`src/rtl/pwm_ramp_sequencer.sv`:
```
// Register front-end and soft-start sequencer: byte-wide writes set config, per-channel
// targets, step and prescale; live duty commands ramp toward targets once per prescaled tick.
// Optional feature macro: PWM_RAMP_DONE_IRQ_EN adds a one-cycle ramp_done pulse when busy falls.
module pwm_ramp_sequencer #(
   parameter int PRESCALE_W   = 16,
   parameter int PRESCALE_RST = 999,
   parameter int STEP_RST     = 1
) (
   input  logic       clk,
   input  logic       rst,
   input  logic       wr_en,
   input  logic [2:0] wr_addr,
   input  logic [7:0] wr_data,
   output logic       wr_ready,
   output logic [7:0] PWM_config,
   output logic [7:0] cmd_1,
   output logic [7:0] cmd_2,
   output logic [7:0] cmd_3,
   output logic [7:0] cmd_4,
   output logic       busy
`ifdef PWM_RAMP_DONE_IRQ_EN
  ,output logic       ramp_done
`endif
);

   typedef enum logic {IDLE, STEP} state_t;

   state_t                state_q, state_d;
   logic [1:0]            ch_q, ch_d;
   logic [7:0]            cfg_q, cfg_d;
   logic [7:0]            tgt_q [4];
   logic [7:0]            tgt_d [4];
   logic [7:0]            cmd_q [4];
   logic [7:0]            cmd_d [4];
   logic [7:0]            step_q, step_d;
   logic [PRESCALE_W-1:0] prescale_q, prescale_d;
   logic [PRESCALE_W-1:0] cnt_q, cnt_d;
   logic                  busy_q, busy_d;
   logic [15:0]           ps_ext;
   logic                  ps_wr;
   logic                  tick;

   // One saturating ramp step; 9-bit intermediates keep the compare free of wrap-around.
   function automatic logic [7:0] ramp(input logic [7:0] cur, input logic [7:0] tgt,
                                       input logic [7:0] stp);
      logic [8:0] up;
      logic [8:0] dn;
      logic [7:0] res;
      up  = {1'b0, cur} + {1'b0, stp};
      dn  = {1'b0, cur} - {1'b0, stp};
      res = cur;
      if (stp == 8'd0) begin
         res = tgt;
      end else if (cur < tgt) begin
         res = (up >= {1'b0, tgt}) ? tgt : up[7:0];
      end else if (cur > tgt) begin
         res = (dn[8] || (dn[7:0] < tgt)) ? tgt : dn[7:0];
      end
      return res;
   endfunction

   always_comb begin
      cfg_d      = cfg_q;
      tgt_d      = tgt_q;
      step_d     = step_q;
      ps_ext     = 16'(prescale_q);
      ps_wr      = 1'b0;
      if (wr_en) begin
         case (wr_addr)
            3'd0: cfg_d = wr_data;
            3'd1: tgt_d[0] = wr_data;
            3'd2: tgt_d[1] = wr_data;
            3'd3: tgt_d[2] = wr_data;
            3'd4: tgt_d[3] = wr_data;
            3'd5: step_d = wr_data;
            3'd6: begin ps_ext[7:0]  = wr_data; ps_wr = 1'b1; end
            default: begin ps_ext[15:8] = wr_data; ps_wr = 1'b1; end
         endcase
      end
      prescale_d = PRESCALE_W'(ps_ext);
   end

   always_comb begin
      tick  = (cnt_q == prescale_q);
      cnt_d = (ps_wr || tick) ? '0 : cnt_q + PRESCALE_W'(1);
   end

   // Sequencer: the update reads the pre-write cfg/target/step, so same-cycle writes land next tick.
   always_comb begin
      state_d = state_q;
      ch_d    = ch_q;
      cmd_d   = cmd_q;
      case (state_q)
         IDLE: begin
            if (tick) begin
               state_d = STEP;
               ch_d    = 2'd0;
            end
         end
         default: begin
            if (!cfg_q[3'(ch_q) + 3'd1]) begin
               cmd_d[ch_q] = 8'd0;
            end else begin
               cmd_d[ch_q] = ramp(cmd_q[ch_q], tgt_q[ch_q], step_q);
            end
            ch_d = ch_q + 2'd1;
            if (ch_q == 2'd3) begin
               state_d = IDLE;
            end
         end
      endcase
   end

   always_comb begin
      busy_d = 1'b0;
      for (int n = 0; n < 4; n++) begin
         busy_d = busy_d | (cfg_d[n+1] & (cmd_d[n] != tgt_d[n]));
      end
   end

   always_ff @(posedge clk) begin
      if (rst) begin
         state_q    <= IDLE;
         ch_q       <= 2'd0;
         cfg_q      <= 8'd0;
         step_q     <= 8'(STEP_RST);
         prescale_q <= PRESCALE_W'(PRESCALE_RST);
         cnt_q      <= '0;
         busy_q     <= 1'b0;
         for (int n = 0; n < 4; n++) begin
            tgt_q[n] <= 8'd0;
            cmd_q[n] <= 8'd0;
         end
      end else begin
         state_q    <= state_d;
         ch_q       <= ch_d;
         cfg_q      <= cfg_d;
         step_q     <= step_d;
         prescale_q <= prescale_d;
         cnt_q      <= cnt_d;
         busy_q     <= busy_d;
         for (int n = 0; n < 4; n++) begin
            tgt_q[n] <= tgt_d[n];
            cmd_q[n] <= cmd_d[n];
         end
      end
   end

`ifdef PWM_RAMP_DONE_IRQ_EN
   logic ramp_done_q, ramp_done_d;

   always_comb begin
      ramp_done_d = busy_q & ~busy_d;
   end

   always_ff @(posedge clk) begin
      if (rst) begin
         ramp_done_q <= 1'b0;
      end else begin
         ramp_done_q <= ramp_done_d;
      end
   end

   assign ramp_done = ramp_done_q;
`endif

   assign wr_ready   = 1'b1;
   assign PWM_config = cfg_q;
   assign cmd_1      = cmd_q[0];
   assign cmd_2      = cmd_q[1];
   assign cmd_3      = cmd_q[2];
   assign cmd_4      = cmd_q[3];
   assign busy       = busy_q;

endmodule

```
`config.mk`:
```
export PLATFORM = ihp-sg13g2
export DESIGN_NAME = pwm_ramp_sequencer
export DESIGN_NICKNAME = d
export VERILOG_FILES = /design/src/rtl/pwm_ramp_sequencer.sv
export SDC_FILE = /design/constraint.sdc
export NUM_CORES = 1
export LEC_CHECK = 0
export BUFFER_PORTS_ARGS = -buffer_cell sg13g2_buf_2
export CORE_MARGIN = 20
export CORE_UTILIZATION = 33
export DETAILED_ROUTE_END_ITERATION = 12
export GPL_TIMING_DRIVEN = 0
export PLACE_DENSITY = 0.46
export SLEW_MARGIN = 10
export SYNTH_ARGS = -nofsm -noshare
export SYNTH_HDL_FRONTEND = slang
export SYNTH_SLANG_ARGS = --single-unit
```
`constraint.sdc`:
```
create_clock -name clk -period 4.28 [get_ports clk]
set_input_delay 0 -clock clk [delete_from_list [all_inputs] [get_ports clk]]
set_output_delay 0 -clock clk [all_outputs]
set_load 0.02 [all_outputs]
```
# --- After elaboration in Yosys (flattened, before gate mapping) ---
# Cells that the tools add are included.
word_totals:
  reg_bits: 116
  inputBits: 14
classes:
  add_sub_neg: 5
  magnitude_cmp: 7
  eq_ne: 12
  muxes: 34
  bitwise_logic: 11
  n_reduce_logical: 13
ops:
  columns: ["operator", "n"]
  rows:
  - ["2-to-1 mux 8 bit", 16]
  - ["2-to-1 mux 32 bit", 3]
  - ["AND 32 bit", 1]
  - ["binary-select mux 8 bit (select 2 bit)", 2]
  - ["bitwise mux 32 bit", 1]
  - ["!= test 8 bit", 4]
  - ["inverter 32 bit", 1]
  - ["adder 16 x 1 -> 16 bit (second input constant)", 1]
  - ["demux 8 bit (select 2 bit)", 1]
  - ["== test 16 bit", 1]
  - ["< comparator 8 bit", 2]
  - ["2-to-1 mux 5 bit", 2]
  - ["adder 8 x 8 -> 9 bit", 1]
  - ["== test 3 bit (second input constant)", 3]
  - [">= comparator 9 x 8 -> 1 bit", 1]
  - ["subtractor 8 x 8 -> 9 bit", 1]
  - ["> comparator 8 bit", 1]
  - ["logical NOT 8 bit", 1]
  - ["AND reduction 2 bit", 4]
  - ["OR reduction 7 bit", 1]
  - ["== test 3 x 2 -> 1 bit (second input constant)", 2]
  - ["2-to-1 mux 1 bit", 6]
  - ["OR reduction 6 bit", 1]
  - ["AND 1 bit", 4]
  - ["other kinds (17)", 21]

# --- Logic depth before layout (Yosys ltp) ---
# Gate-level depths: netlist (run 1).
depth:
  word_depth: 21
  mapped_depth: 23
  ltp_nobuf: 16

# --- Worst setup path after synthesis (run 1) ---
# Ideal clock, no wire load.
synth_timing:
  kind: "register to register"
  start: "reg ch_q[0]"
  end: "reg busy_q, in the netlist busy"
  arrival_time_ns: 2.837
  path_slack_ns: 1.317
  path_stages_with_launch: 23
  period_less_slack_ns: 2.963
  path_cell_list: "dfrbpq_1 > buf_16 > mux4_1 > buf_8 > a221oi_1 > or3_1 > and3_1 > a221oi_1 > buf_2 > nand4_1 > and4_1 > buf_8 > a21oi_2 > or3_1 > buf_4 > a221oi_1 > buf_2 > o21ai_1 > xnor2_1 > or4_1 > or4_1 > a22oi_1 > a21oi_1"
synth_between:
  elab_chain_cells: 21
  elab_cells_between_ends: 45
  classes_between: "add/sub (3); order compare (6); eq/ne (4); mux (20); bitwise (10); reduce/logical (2)"
synth_lines:
  columns: ["element", "line_no", "text"]
  rows:
  - ["start: declaration", "29", "logic [1:0] ch_q, ch_d;"]
  - ["start signal: assignment", "136", "ch_q <= ch_d;"]
  - ["inverter 2 -> 3 bit (not written as such)", "102, 104", null]
  - ["binary-select mux 8 bit (select 2 bit)", "104", "cmd_d[ch_q] = ramp(cmd_q[ch_q], tgt_q[ch_q], step_q);"]
  - ["2-to-1 mux 8 bit (not written as such) (2 in a row)", "104", null]
  - ["subtractor 8 x 8 -> 9 bit", "50", "dn = {1'b0, cur} - {1'b0, stp};"]
  - ["< comparator 8 bit", "57", "res = (dn[8] || (dn[7:0] < tgt)) ? tgt : dn[7:0];"]
  - ["logical OR 1 bit", "57", null]
  - ["2-to-1 mux 8 bit", "57", null]
  - ["2-to-1 mux 8 bit", "56", "end else if (cur > tgt) begin"]
  - ["(+3 left out)", null, null]
  - ["2-to-1 mux 8 bit", "93", "case (state_q)"]
  - ["bitwise mux 32 bit", "104", null]
  - ["2-to-1 mux 32 bit *", "101", "if (!cfg_q[3'(ch_q) + 3'd1]) begin"]
  - ["2-to-1 mux 32 bit *", "93", null]
  - ["!= test 8 bit", "117", "busy_d = busy_d | (cfg_d[n+1] & (cmd_d[n] != tgt_d[n]));"]
  - ["AND 1 bit", "117", null]
  - ["bitwise OR 1 bit (2 in a row)", "117", null]
  - ["bitwise OR 1 bit *", "117", null]
  - ["end signal: assignment", "141", "busy_q <= busy_d;"]
  - ["end: declaration", "38", "logic busy_q, busy_d;"]
# Mark *: on every way between the ends. The rest lies on a longest branch, timed or not. The select of a mux whose other input is x is not followed.
# A chain may end at the register's enable or synchronous reset.

# --- Final worst setup path (run 1) ---
# Ends and elaborated chain as after synthesis.

==> results.ini, run 1 <==
[yosys]
synth_top_cell_by_area = dfrbpq_1
synth-simple-area-share_pct = 27.42
yosys.area_share.xor_xnor_pct = 6.488
ys.flop_type = dfrbpq_1
yosysWarnings = 1
synth_common_cells = 116 x dfrbpq_1, 116 x nor2_1, 107 x nand2_1, 82 x a21oi_1, 70 x buf_1
ys_types = 37
synth_area_per_cell_um2 = 14.59
synthCells = 1104
synth_mux_area_share_pct = 9.654
ys_seq_area_share_pct = 35.28
synth_top_area_share_pct = 35.28
synth_compound_area_share_pct = 13.55
ys_seq_elements = 116
synth.area.top_cells = dfrbpq_1 35%, mux2_1 5.6%, nor2_1 5.2%
syn-cell-area_um2 = 16110
synth_comb_area_leader = simple AND/OR/NAND/NOR gates

[floorplanning]
die_x_um = 260.9
floorplan.rows = 57
dieArea_um2 = 68090
initial_utilization_pct = 33.93
nWellTaps = 0
io_pins = 56
die_h_um = 260.9
core-area_um2 = 47470

[min_path]
min_to = step_q[1]
min-delay-start = wr_data[1]
hold_class = in2reg
whs_path_depth = 3

[final_layout]
register_area_um2 = 5685
antenna_cells = 0
fin_area_um2 = 19650
nFillCells = 3050
utilization_pct = 41.39
regMostFlops = tgt_q
top_regs = tgt_q: 32 flops, cnt_q: 16 flops, prescale_q: 16 flops
syn_to_final_growth_pct = 21.99
drive_above_1_share_pct = 10.95
layout.nets = 1401
largest_reg_flops = 32
multiInputGateArea_um2 = 9204

[cts]
htree_levels = 5
cts_tree = built
cts_root_buf = buf_8
clkTransAtPathRegs_ns = 0.02
clock_path_buffers = 3
insertion_delay_ns = 0.37
cts_inserted_buffers = 49
cts.sink_count = 116

[timing]
finalCriticalPeriod_ns = 4.030
fin_skew_ns = 0.01309
hold_viol = 0
setup_slack_ns = 0.2499
rsz0062_at_grt = false
timing.slew.headroom_pct = 85.05
fmax_mhz = 248.1
finalSetupTns_ns = 0
setup_violations = 0
drv_fanout = 1
holdWs_ns = 0.004776
maxSlewViolCount = 0
tightestPinTransition_ns = 0.3750
period_share_pct = 94.16

[critical_path]
arrival_ns = 4.27
path_delay_family = buffers and inverters
reg2reg_to = busy
crit_fanout = 8
cp_common_cell = buf_8
r2r_cells = 28
critPathSlowestCell = a221oi_1
critical_path_class = reg2reg
cp_num_buf_inv = 13
start_kind = flop
required_ns = 4.52
cp_slowest_stage_delay_ns = 0.23
crit_path_start = ch_q[0]
cp-end-kind = flop
r2r_setup_slack_ns = 0.25
reg2reg_from = ch_q[0]

[routing]
wire_per_inst_um = 34.99
vias = 8779
avgViaCountPerCell = 6.284
route.detailed.drc = 0
firstDrtPassIters = 5
ant_nets = 0
drtIter0Drc = 525
wl_mm = 48.89

[placed_design]
placed_area_um2 = 17700
port_buffers = 44
hpwlAfterDp_mm = 39.61
gp_congestion = 0.5037
place_ws_ns = -0.8575

[grt]
grt-ovfl-total = 0
track_usage_pct = 9.447
grt_max_degree = 17
antenna_found_initial = 0
grt_pass1_wl_mm = 70.78
grt_pass1_vias = 9036

[pwr]
power_frac_clock_pct = 47.9
pwr-share-seq_pct = 45.0
p_leak_nw = 1830
swShare_pct = 18.64
p_switching_mw = 0.6141
p_int_mw = 2.678
vdd_drop_max_v = 0.007139
power_density_nw_per_um2 = 167.6
pwr-share-comb_pct = 7.1

[flow_run]
cap_viol_max_count = 0

[outcome]
status = complete, but fails checks
violations = fanout limit

[power groups by stage]
stage	Combinational, mW	Sequential (mW)	Clock, mW
finish	0.235	1.48	1.58
global route	0.257	1.48	1.64
CTS	0.229	1.48	1.59
detailed placement	0.221	1.49	0
global placement	0.213	1.49	0
floorplan	0.148	1.49	0
[repair_timing]
item,4_1_cts,5_1_grt
gates resized for setup,10,12
setup endpoints to repair,19,1
setup buffers,5,6
hold endpoints to repair,17,0
hold buffers,12,0
pin swaps,4,8
[stage by stage]
stage,power [mW],std cells
detailed placement,1.714,1313
global route,3.384,1397
finish,3.294,1397
CTS,3.298,1391
floorplan,1.641,1220
global placement,1.706,1264
[area by class of cell]
class / count / area share, %
Clock buffer: 49 / 7.655
Inverter: 39 / 1.117
Sequential cell: 116 / 28.93
Clock inverter: 12 / 0.3324
Multi-Input combinational cell: 850 / 46.84
Tie cell: 117 / 4.321
Timing Repair Buffer: 116 / 5.660
Buffer: 98 / 5.143
[tightest hold or removal path: stages]
cell and delay (ns):
buf_1 0.19, nand2_1 0.08, a21oi_1 0.06
[routing by layer]
metal / global-route usage, % / routed length (µm) / vias up
Metal1: - / - / 4384
Metal2: 22.71 / 24440 / 4114
Metal3: 15.62 / 22290 / 277
Metal4: 0.2021 / 2141 / 4
Metal5: 0 / 23 / -
[worst max path at each step]
stage / end / slack (ns) / cells after the start
after floorplan: busy / 1.32 / 22
after global placement: busy / 0.27 / 22
after detailed placement: busy / -0.86 / 26
after CTS: busy / 0.04 / 24
after global routing: busy / 0.02 / 28
final: busy / 0.25 / 28
[layout by cell type (no fill, tap or decap), types with 17 or more instances in the layout]
cell,instances
nor2b_1,60
dfrbpq_1,115
nor2_1,116
buf_8,43
a22oi_1,24
or2_1,26
xnor2_1,31
nand4_1,21
mux4_1,17
a21oi_1,81
buf_2,61
mux2_1,50
buf_1,118
nor4_1,19
and2_1,32
tiehi,117
nor3_1,18
a221oi_1,20
nand3_1,25
buf_16,19
inv_1,49
nand2b_1,26
o21ai_1,64
xor2_1,41
nand2_1,107
[cell families after synthesis]
family | Yosys count
buffers and inverters | 137
AND/OR/NAND/NOR | 498
AO/OA/AOI/OAI | 213
XOR/XNOR | 72
multiplexers | 67
flip-flops | 116
other | 1
(Power assumes the default switching activity.)
==> run 2, diff against run 1 <==
Settings changed: PLACE_DENSITY 0.46 to default, REMOVE_ABC_BUFFERS from default to 1, SLEW_MARGIN 10 to 5.
==> results.ini, run 2 (synthesis results as in run 1) <==
[final_layout]
largest_reg_flops = 32  ; unchanged
antenna_cells = 0  ; unchanged
layout.nets = 1346  ; -3.9%
drive_above_1_share_pct = 11.25  ; +0.30 points
top_regs = tgt_q: 32 flops, cnt_q: 16 flops, prescale_q: 16 flops
regMostFlops = tgt_q
nFillCells = 3022  ; -0.92%
layout_common_cells = 117 x tiehi, 116 x dfrbpq_1, 115 x nor2_1, 107 x nand2_1, 82 x a21oi_1
utilization_pct = 39.97  ; -1.4 points
register_area_um2 = 5683  ; about the same
final_common_cell = tiehi
syn_to_final_growth_pct = 17.79
multiInputGateArea_um2 = 9228  ; +0.26%
fin_cells = 1342  ; -3.9%

[floorplanning]
nWellTaps = 0  ; unchanged
die_x_um = 260.9  ; unchanged
dieArea_um2 = 68090  ; unchanged
die_h_um = 260.9  ; unchanged
initial_utilization_pct = 33.93  ; unchanged
core-area_um2 = 47470  ; unchanged
floorplan.rows = 57  ; unchanged
io_pins = 56  ; unchanged

[placed_design]
placed_cells = 1251  ; -4.7%
gp_congestion = 0.5001  ; -0.71%
port_buffers = 54  ; +23%
hpwlAfterDp_mm = 32.70  ; -17%

[timing]
period_share_pct = 95.44  ; +1.3 points
finalSetupTns_ns = 0  ; unchanged
finalCriticalPeriod_ns = 4.085  ; +0.05469 ns
tightestPinTransition_ns = 0.4681  ; +0.09311 ns
rsz0062_at_grt = false
fmax_mhz = 244.8  ; -1.3%
maxSlewViolCount = 0  ; unchanged
timing.slew.headroom_pct = 81.33  ; -3.7 points
fin_skew_ns = 0.006791  ; -0.006296 ns
setup_violations = 0  ; unchanged
hold_viol = 0  ; unchanged
drv_fanout = 1  ; unchanged

[routing]
wl_mm = 41.55  ; -15%
vias = 8685  ; -1.1%
drtIter0Drc = 556  ; +5.9%
firstDrtPassIters = 4  ; -1
route.detailed.drc = 0  ; unchanged
wire_per_inst_um = 30.96  ; -12%
avgViaCountPerCell = 6.472  ; +3.0%
ant_nets = 0  ; unchanged

[critical_path]
critical_path_class = reg2reg
arrival_ns = 4.32  ; +0.05 ns
cp-end-kind = flop
start_kind = flop
crit_fanout = 8  ; unchanged
required_ns = 4.51  ; about the same

[grt]
track_usage_pct = 7.908  ; -1.5 points
antenna_found_initial = 0  ; unchanged
grt_max_degree = 17  ; unchanged
grt_pass1_vias = 8464  ; -6.3%
grt_pass1_wl_mm = 61.68  ; -13%
grt-ovfl-total = 0  ; unchanged

[cts]
clock_path_buffers = 3  ; unchanged
htree_levels = 5  ; unchanged
clkTransAtPathRegs_ns = 0.02  ; about the same
cts_tree = built
cts_inserted_buffers = 49  ; unchanged
insertion_delay_ns = 0.37  ; about the same
cts.sink_count = 116  ; unchanged
cts_root_buf = buf_8

[pwr]
p_leak_nw = 1868  ; +2.1%
vdd_drop_max_v = 0.001591  ; -78%
power_density_nw_per_um2 = 172.5  ; +2.9%

[flow_run]
cap_viol_max_count = 0  ; unchanged

[min_path]
hold_class = in2reg

[outcome]
violations = fanout limit
status = complete, but fails checks

==> run 2: timing repair <==
action	CTS	global route
pin swaps	4	5
hold buffers	10	0
setup endpoints to repair	1	1
setup buffers	10	11
endpoints found under the hold margin	26	0
resized for setup	10	17
==> run 2: cell type report <==
type,instances,area share [%]
timing repair buffer,159,7.516
clock inverter,12,0.3443
tie,117,4.475
clock buffer,49,7.928
multi-input combinational,850,48.64
inverter,39,1.148
sequential,116,29.95
==> run 2: path summary, 6_finish.rpt <==
kind	startpoint	cells past startpoint	endpoint	slack, ns
worst min-delay path	wr_en	4	prescale_q[3]	0.05
worst max register to register	ch_q[0]	25	busy	0.20
worst min register to register	prescale_q[10]	2	prescale_q[10]	0.31
worst max-delay path	ch_q[0]	25	busy	0.20
==> run 2: metal layers <==
metal	vias up	wire, µm	GRT usage [%]
Metal5	-	7	0
Metal3	380	17630	11.96
Metal2	4038	21240	20.27
Metal1	4263	-	-
Metal4	4	2669	0.3285
==> run 2: critical path, stage by stage, from the launching register on <==
cell and delay [ns]:
dfrbpq_1 0.17, buf_1 0.18, buf_4 0.19, buf_1 0.16, mux4_1 0.31, buf_2 0.15
a221oi_1 0.28, buf_1 0.16, nor2_2 0.06, nor4_2 0.14, a221oi_1 0.14, a21oi_1 0.13
buf_2 0.16, buf_2 0.15, nand3b_1 0.10, a21oi_2 0.06, or3_2 0.25, a221oi_1 0.22
buf_8 0.14, buf_1 0.11, o21ai_1 0.11, xor2_1 0.12, nor2_1 0.13, nand4_1 0.16
a22oi_1 0.10, a21oi_1 0.09
==> run 2: metrics by stage <==
step / instance area, µm² / worst slack [ns] / power (mW) / hold slack (ns)
3_3_place_gp: 16440 / -0.6441 / 1.681 / 0.2216
3_5_place_dp: 16980 / -0.5007 / 1.692 / 0.2337
2_1_floorplan: 15950 / 0.7068 / 1.616 / 0.05272
6_report: 18970 / 0.1952 / 3.273 / 0.04958
5_1_grt: 18970 / 0.003126 / 3.355 / 0.05473
4_1_cts: 18830 / 0.01801 / 3.265 / 0.02893
==> run 2: power breakdown <==
part / total (mW) / internal, mW / switching [mW]
registers: 1.48 / 1.48 / 0.00748
logic: 0.218 / 0.0810 / 0.136
clock network: 1.57 / 1.11 / 0.456
total: 3.27 / 2.67 / 0.599
==> run 3, diff against run 2 <==
Settings changed: ABC_AREA from default to 1, GPL_ROUTABILITY_DRIVEN from default to 1.
==> results.ini, run 3 <==
[outcome]
status = complete, but fails checks
violations = fanout limit

[grt]
antenna_found_initial = 0  ; unchanged
grt-ovfl-total = 0  ; unchanged
grt_pass1_vias = 7597  ; -10%
grt_max_degree = 17  ; unchanged
grt_pass1_wl_mm = 54.22  ; -12%
track_usage_pct = 7.890  ; -0.019 points

[timing]
timing.slew.headroom_pct = 75.38  ; -6.0 points
tightestPinTransition_ns = 0.6174  ; +0.1493 ns
rsz0062_at_grt = false
fin_skew_ns = 0.01059  ; +0.003802 ns
holdWs_ns = 0.1017  ; +0.05209 ns
fmax_mhz = 263.3  ; +7.6%
hold_viol = 0  ; unchanged
finalSetupTns_ns = 0  ; unchanged
period_share_pct = 88.73  ; -6.7 points
maxSlewViolCount = 0  ; unchanged
finalCriticalPeriod_ns = 3.798  ; -0.2870 ns
setup_violations = 0  ; unchanged
drv_fanout = 1  ; unchanged

[final_layout]
antenna_cells = 0  ; unchanged
final_common_cell = nand2_1
regMostFlops = tgt_q
fin_cells = 1359  ; +1.3%
syn_to_final_growth_pct = 21.47
top_regs = tgt_q: 32 flops, cnt_q: 16 flops, prescale_q: 16 flops
layout_common_cells = 247 x nand2_1, 132 x nor2_1, 124 x inv_1, 117 x tiehi, 116 x dfrbpq_1
largest_reg_flops = 32  ; unchanged
layout.nets = 1363  ; +1.3%
fin_area_um2 = 17130  ; -9.7%
drive_above_1_share_pct = 13.83  ; +2.6 points

[floorplanning]
core-area_um2 = 41350  ; -13%
nWellTaps = 0  ; unchanged
initial_utilization_pct = 34.11  ; +0.18 points
io_pins = 56  ; unchanged
dieArea_um2 = 60880  ; -11%
die_x_um = 246.7  ; -5.4%
floorplan.rows = 53  ; -7.0%
die_h_um = 246.7  ; -5.4%

[cts]
htree_levels = 5  ; unchanged
cts_inserted_buffers = 49  ; unchanged
clock_path_buffers = 3  ; unchanged
cts_root_buf = buf_8
cts_tree = built
insertion_delay_ns = 0.37  ; about the same
clkTransAtPathRegs_ns = 0.02  ; about the same
cts.sink_count = 116  ; unchanged

[yosys]
synth.area.top_cells = dfrbpq_1 40%, nand2_1 13%, nor2_1 6.8%
yosysWarnings = 1  ; unchanged
synth_common_cells = 247 x nand2_1, 132 x nor2_1, 116 x dfrbpq_1, 112 x inv_1, 103 x a21oi_1
syn-cell-area_um2 = 14110  ; -12%
ys_types = 34  ; -8.1%
synth_top_area_share_pct = 40.29  ; +5.0 points
synth.most_common_cell = nand2_1
ys.flop_type = dfrbpq_1
synthCells = 1107  ; +0.27%
ys_seq_area_share_pct = 40.29  ; +5.0 points
synth_top_cell_by_area = dfrbpq_1
synth_area_per_cell_um2 = 12.74  ; -13%
ys_seq_elements = 116  ; unchanged

[critical_path]
start_kind = flop
critical_path_class = reg2reg
critPathSlowestCell = nand3_1
cp_common_cell = nand2_2
required_ns = 4.53  ; +0.02 ns
arrival_ns = 4.05  ; -0.27 ns
cp_slowest_stage_delay_ns = 0.25  ; -0.06 ns
crit_fanout = 8  ; unchanged
cp-end-kind = flop

[routing]
drtIter0Drc = 438  ; -21%
avgViaCountPerCell = 5.777  ; -11%
route.detailed.drc = 0  ; unchanged
firstDrtPassIters = 5  ; +1
vias = 7851  ; -9.6%
wl_mm = 36.37  ; -12%
ant_nets = 0  ; unchanged
wire_per_inst_um = 26.76  ; -14%

[pwr]
power_frac_clock_pct = 48.4  ; +0.4 points
power.total_mw = 3.246  ; -0.82%
power_density_nw_per_um2 = 189.5  ; +9.8%
swShare_pct = 18.17  ; -0.15 points
p_switching_mw = 0.5898  ; -1.6%
p_int_mw = 2.655  ; -0.63%
vdd_drop_max_v = 0.007443  ; +370%
pwr-share-comb_pct = 5.7  ; -0.9 points
p_leak_nw = 1590  ; -15%
pwr-share-seq_pct = 45.9  ; +0.6 points

[flow_run]
cap_viol_max_count = 0  ; unchanged

[placed_design]
placed_area_um2 = 15300  ; -9.9%
port_buffers = 54  ; unchanged
hpwlAfterDp_mm = 29.06  ; -11%
placed_cells = 1279  ; +2.2%
gp_congestion = 0.4766  ; -4.7%

[min_path]
hold_class = in2reg

-- run 3: cell types whose count changed after synthesis, moves of 50 or more --
cell,delta
nand2_1,+140
nand3_1,+59
nor2b_1,-51
mux2_1,-50
inv_1,+74
nand2_2,+58
-- run 3: final timing paths --
check	start	to	slack (ns)	depth (start not counted)
max	ch_q[0]	busy	0.48	33
max reg2reg	ch_q[0]	busy	0.48	33
min	wr_addr[2]	tgt_q[27]	0.10	5
min reg2reg	PWM_config[0]	PWM_config[0]	0.29	2
-- run 3: worst max-delay path: cells and delay by family, from the launching register on --
kind,cells,cell delay [ns]
flops,1,0.22
xor+xnor,2,0.35
compound gates,4,0.46
buf+inv,4,0.73
simple gates,23,1.91
-- run 3: power groups by stage --
stage / Sequential [mW] / Combinational (mW) / Clock [mW]
2_1_floorplan: 1.50 / 0.109 / 0
3_3_place_gp: 1.50 / 0.163 / 0
3_5_place_dp: 1.50 / 0.172 / 0
4_1_cts: 1.49 / 0.180 / 1.58
5_1_grt: 1.49 / 0.207 / 1.64
6_report: 1.49 / 0.184 / 1.57
-- run 3: per-layer routing --
metal	vias to the layer above	track usage [%]	routed length, µm
Metal1	4041	-	-
Metal2	3545	19.79	18790
Metal3	257	12.34	15500
Metal4	8	0.2638	2035
Metal5	-	0	45
-- run 3: cell type report --
class | count | area (µm²)
clock buffer | 49 | 1504
clock inverter | 12 | 65.32
fill | 2673 | 24220
inverter | 119 | 664.1
multi-input combinational | 826 | 7272
sequential | 116 | 5683
tie | 117 | 849.1
timing repair buffer | 120 | 1096
-- run 3: kinds of logic (layout without fill, tap and decap cells) --
logic type                count (synthesis)  count (layout)  share of synthesized area (%)
DFF                                     116             116                          40.29
and+or+nand+nor                         608             608                          35.66
other                                     1             117                        0.05146
AOI/OAI and AO/OA                       183             183                          12.29
xor gates and xnor gates                 35              35                          3.602
buffers and inverters                   164             300                          8.104
-- run 3: per-stage QoR --
stage / utilization [%] / setup slack (ns)
after floorplan: - / 1.510
after global placement: 36.17 / 0.5167
after detailed placement: 37.00 / 0.2226
after CTS: 41.31 / 0.1998
after global routing: 41.43 / 0.05491
final: 41.43 / 0.4822
-- run 3: repair_timing --
action	in CTS	in global routing
setup buffers	0	6
resized for setup	0	1
hold buffers	13	0
hold endpoints to repair	35	0
setup endpoints to repair	0	1
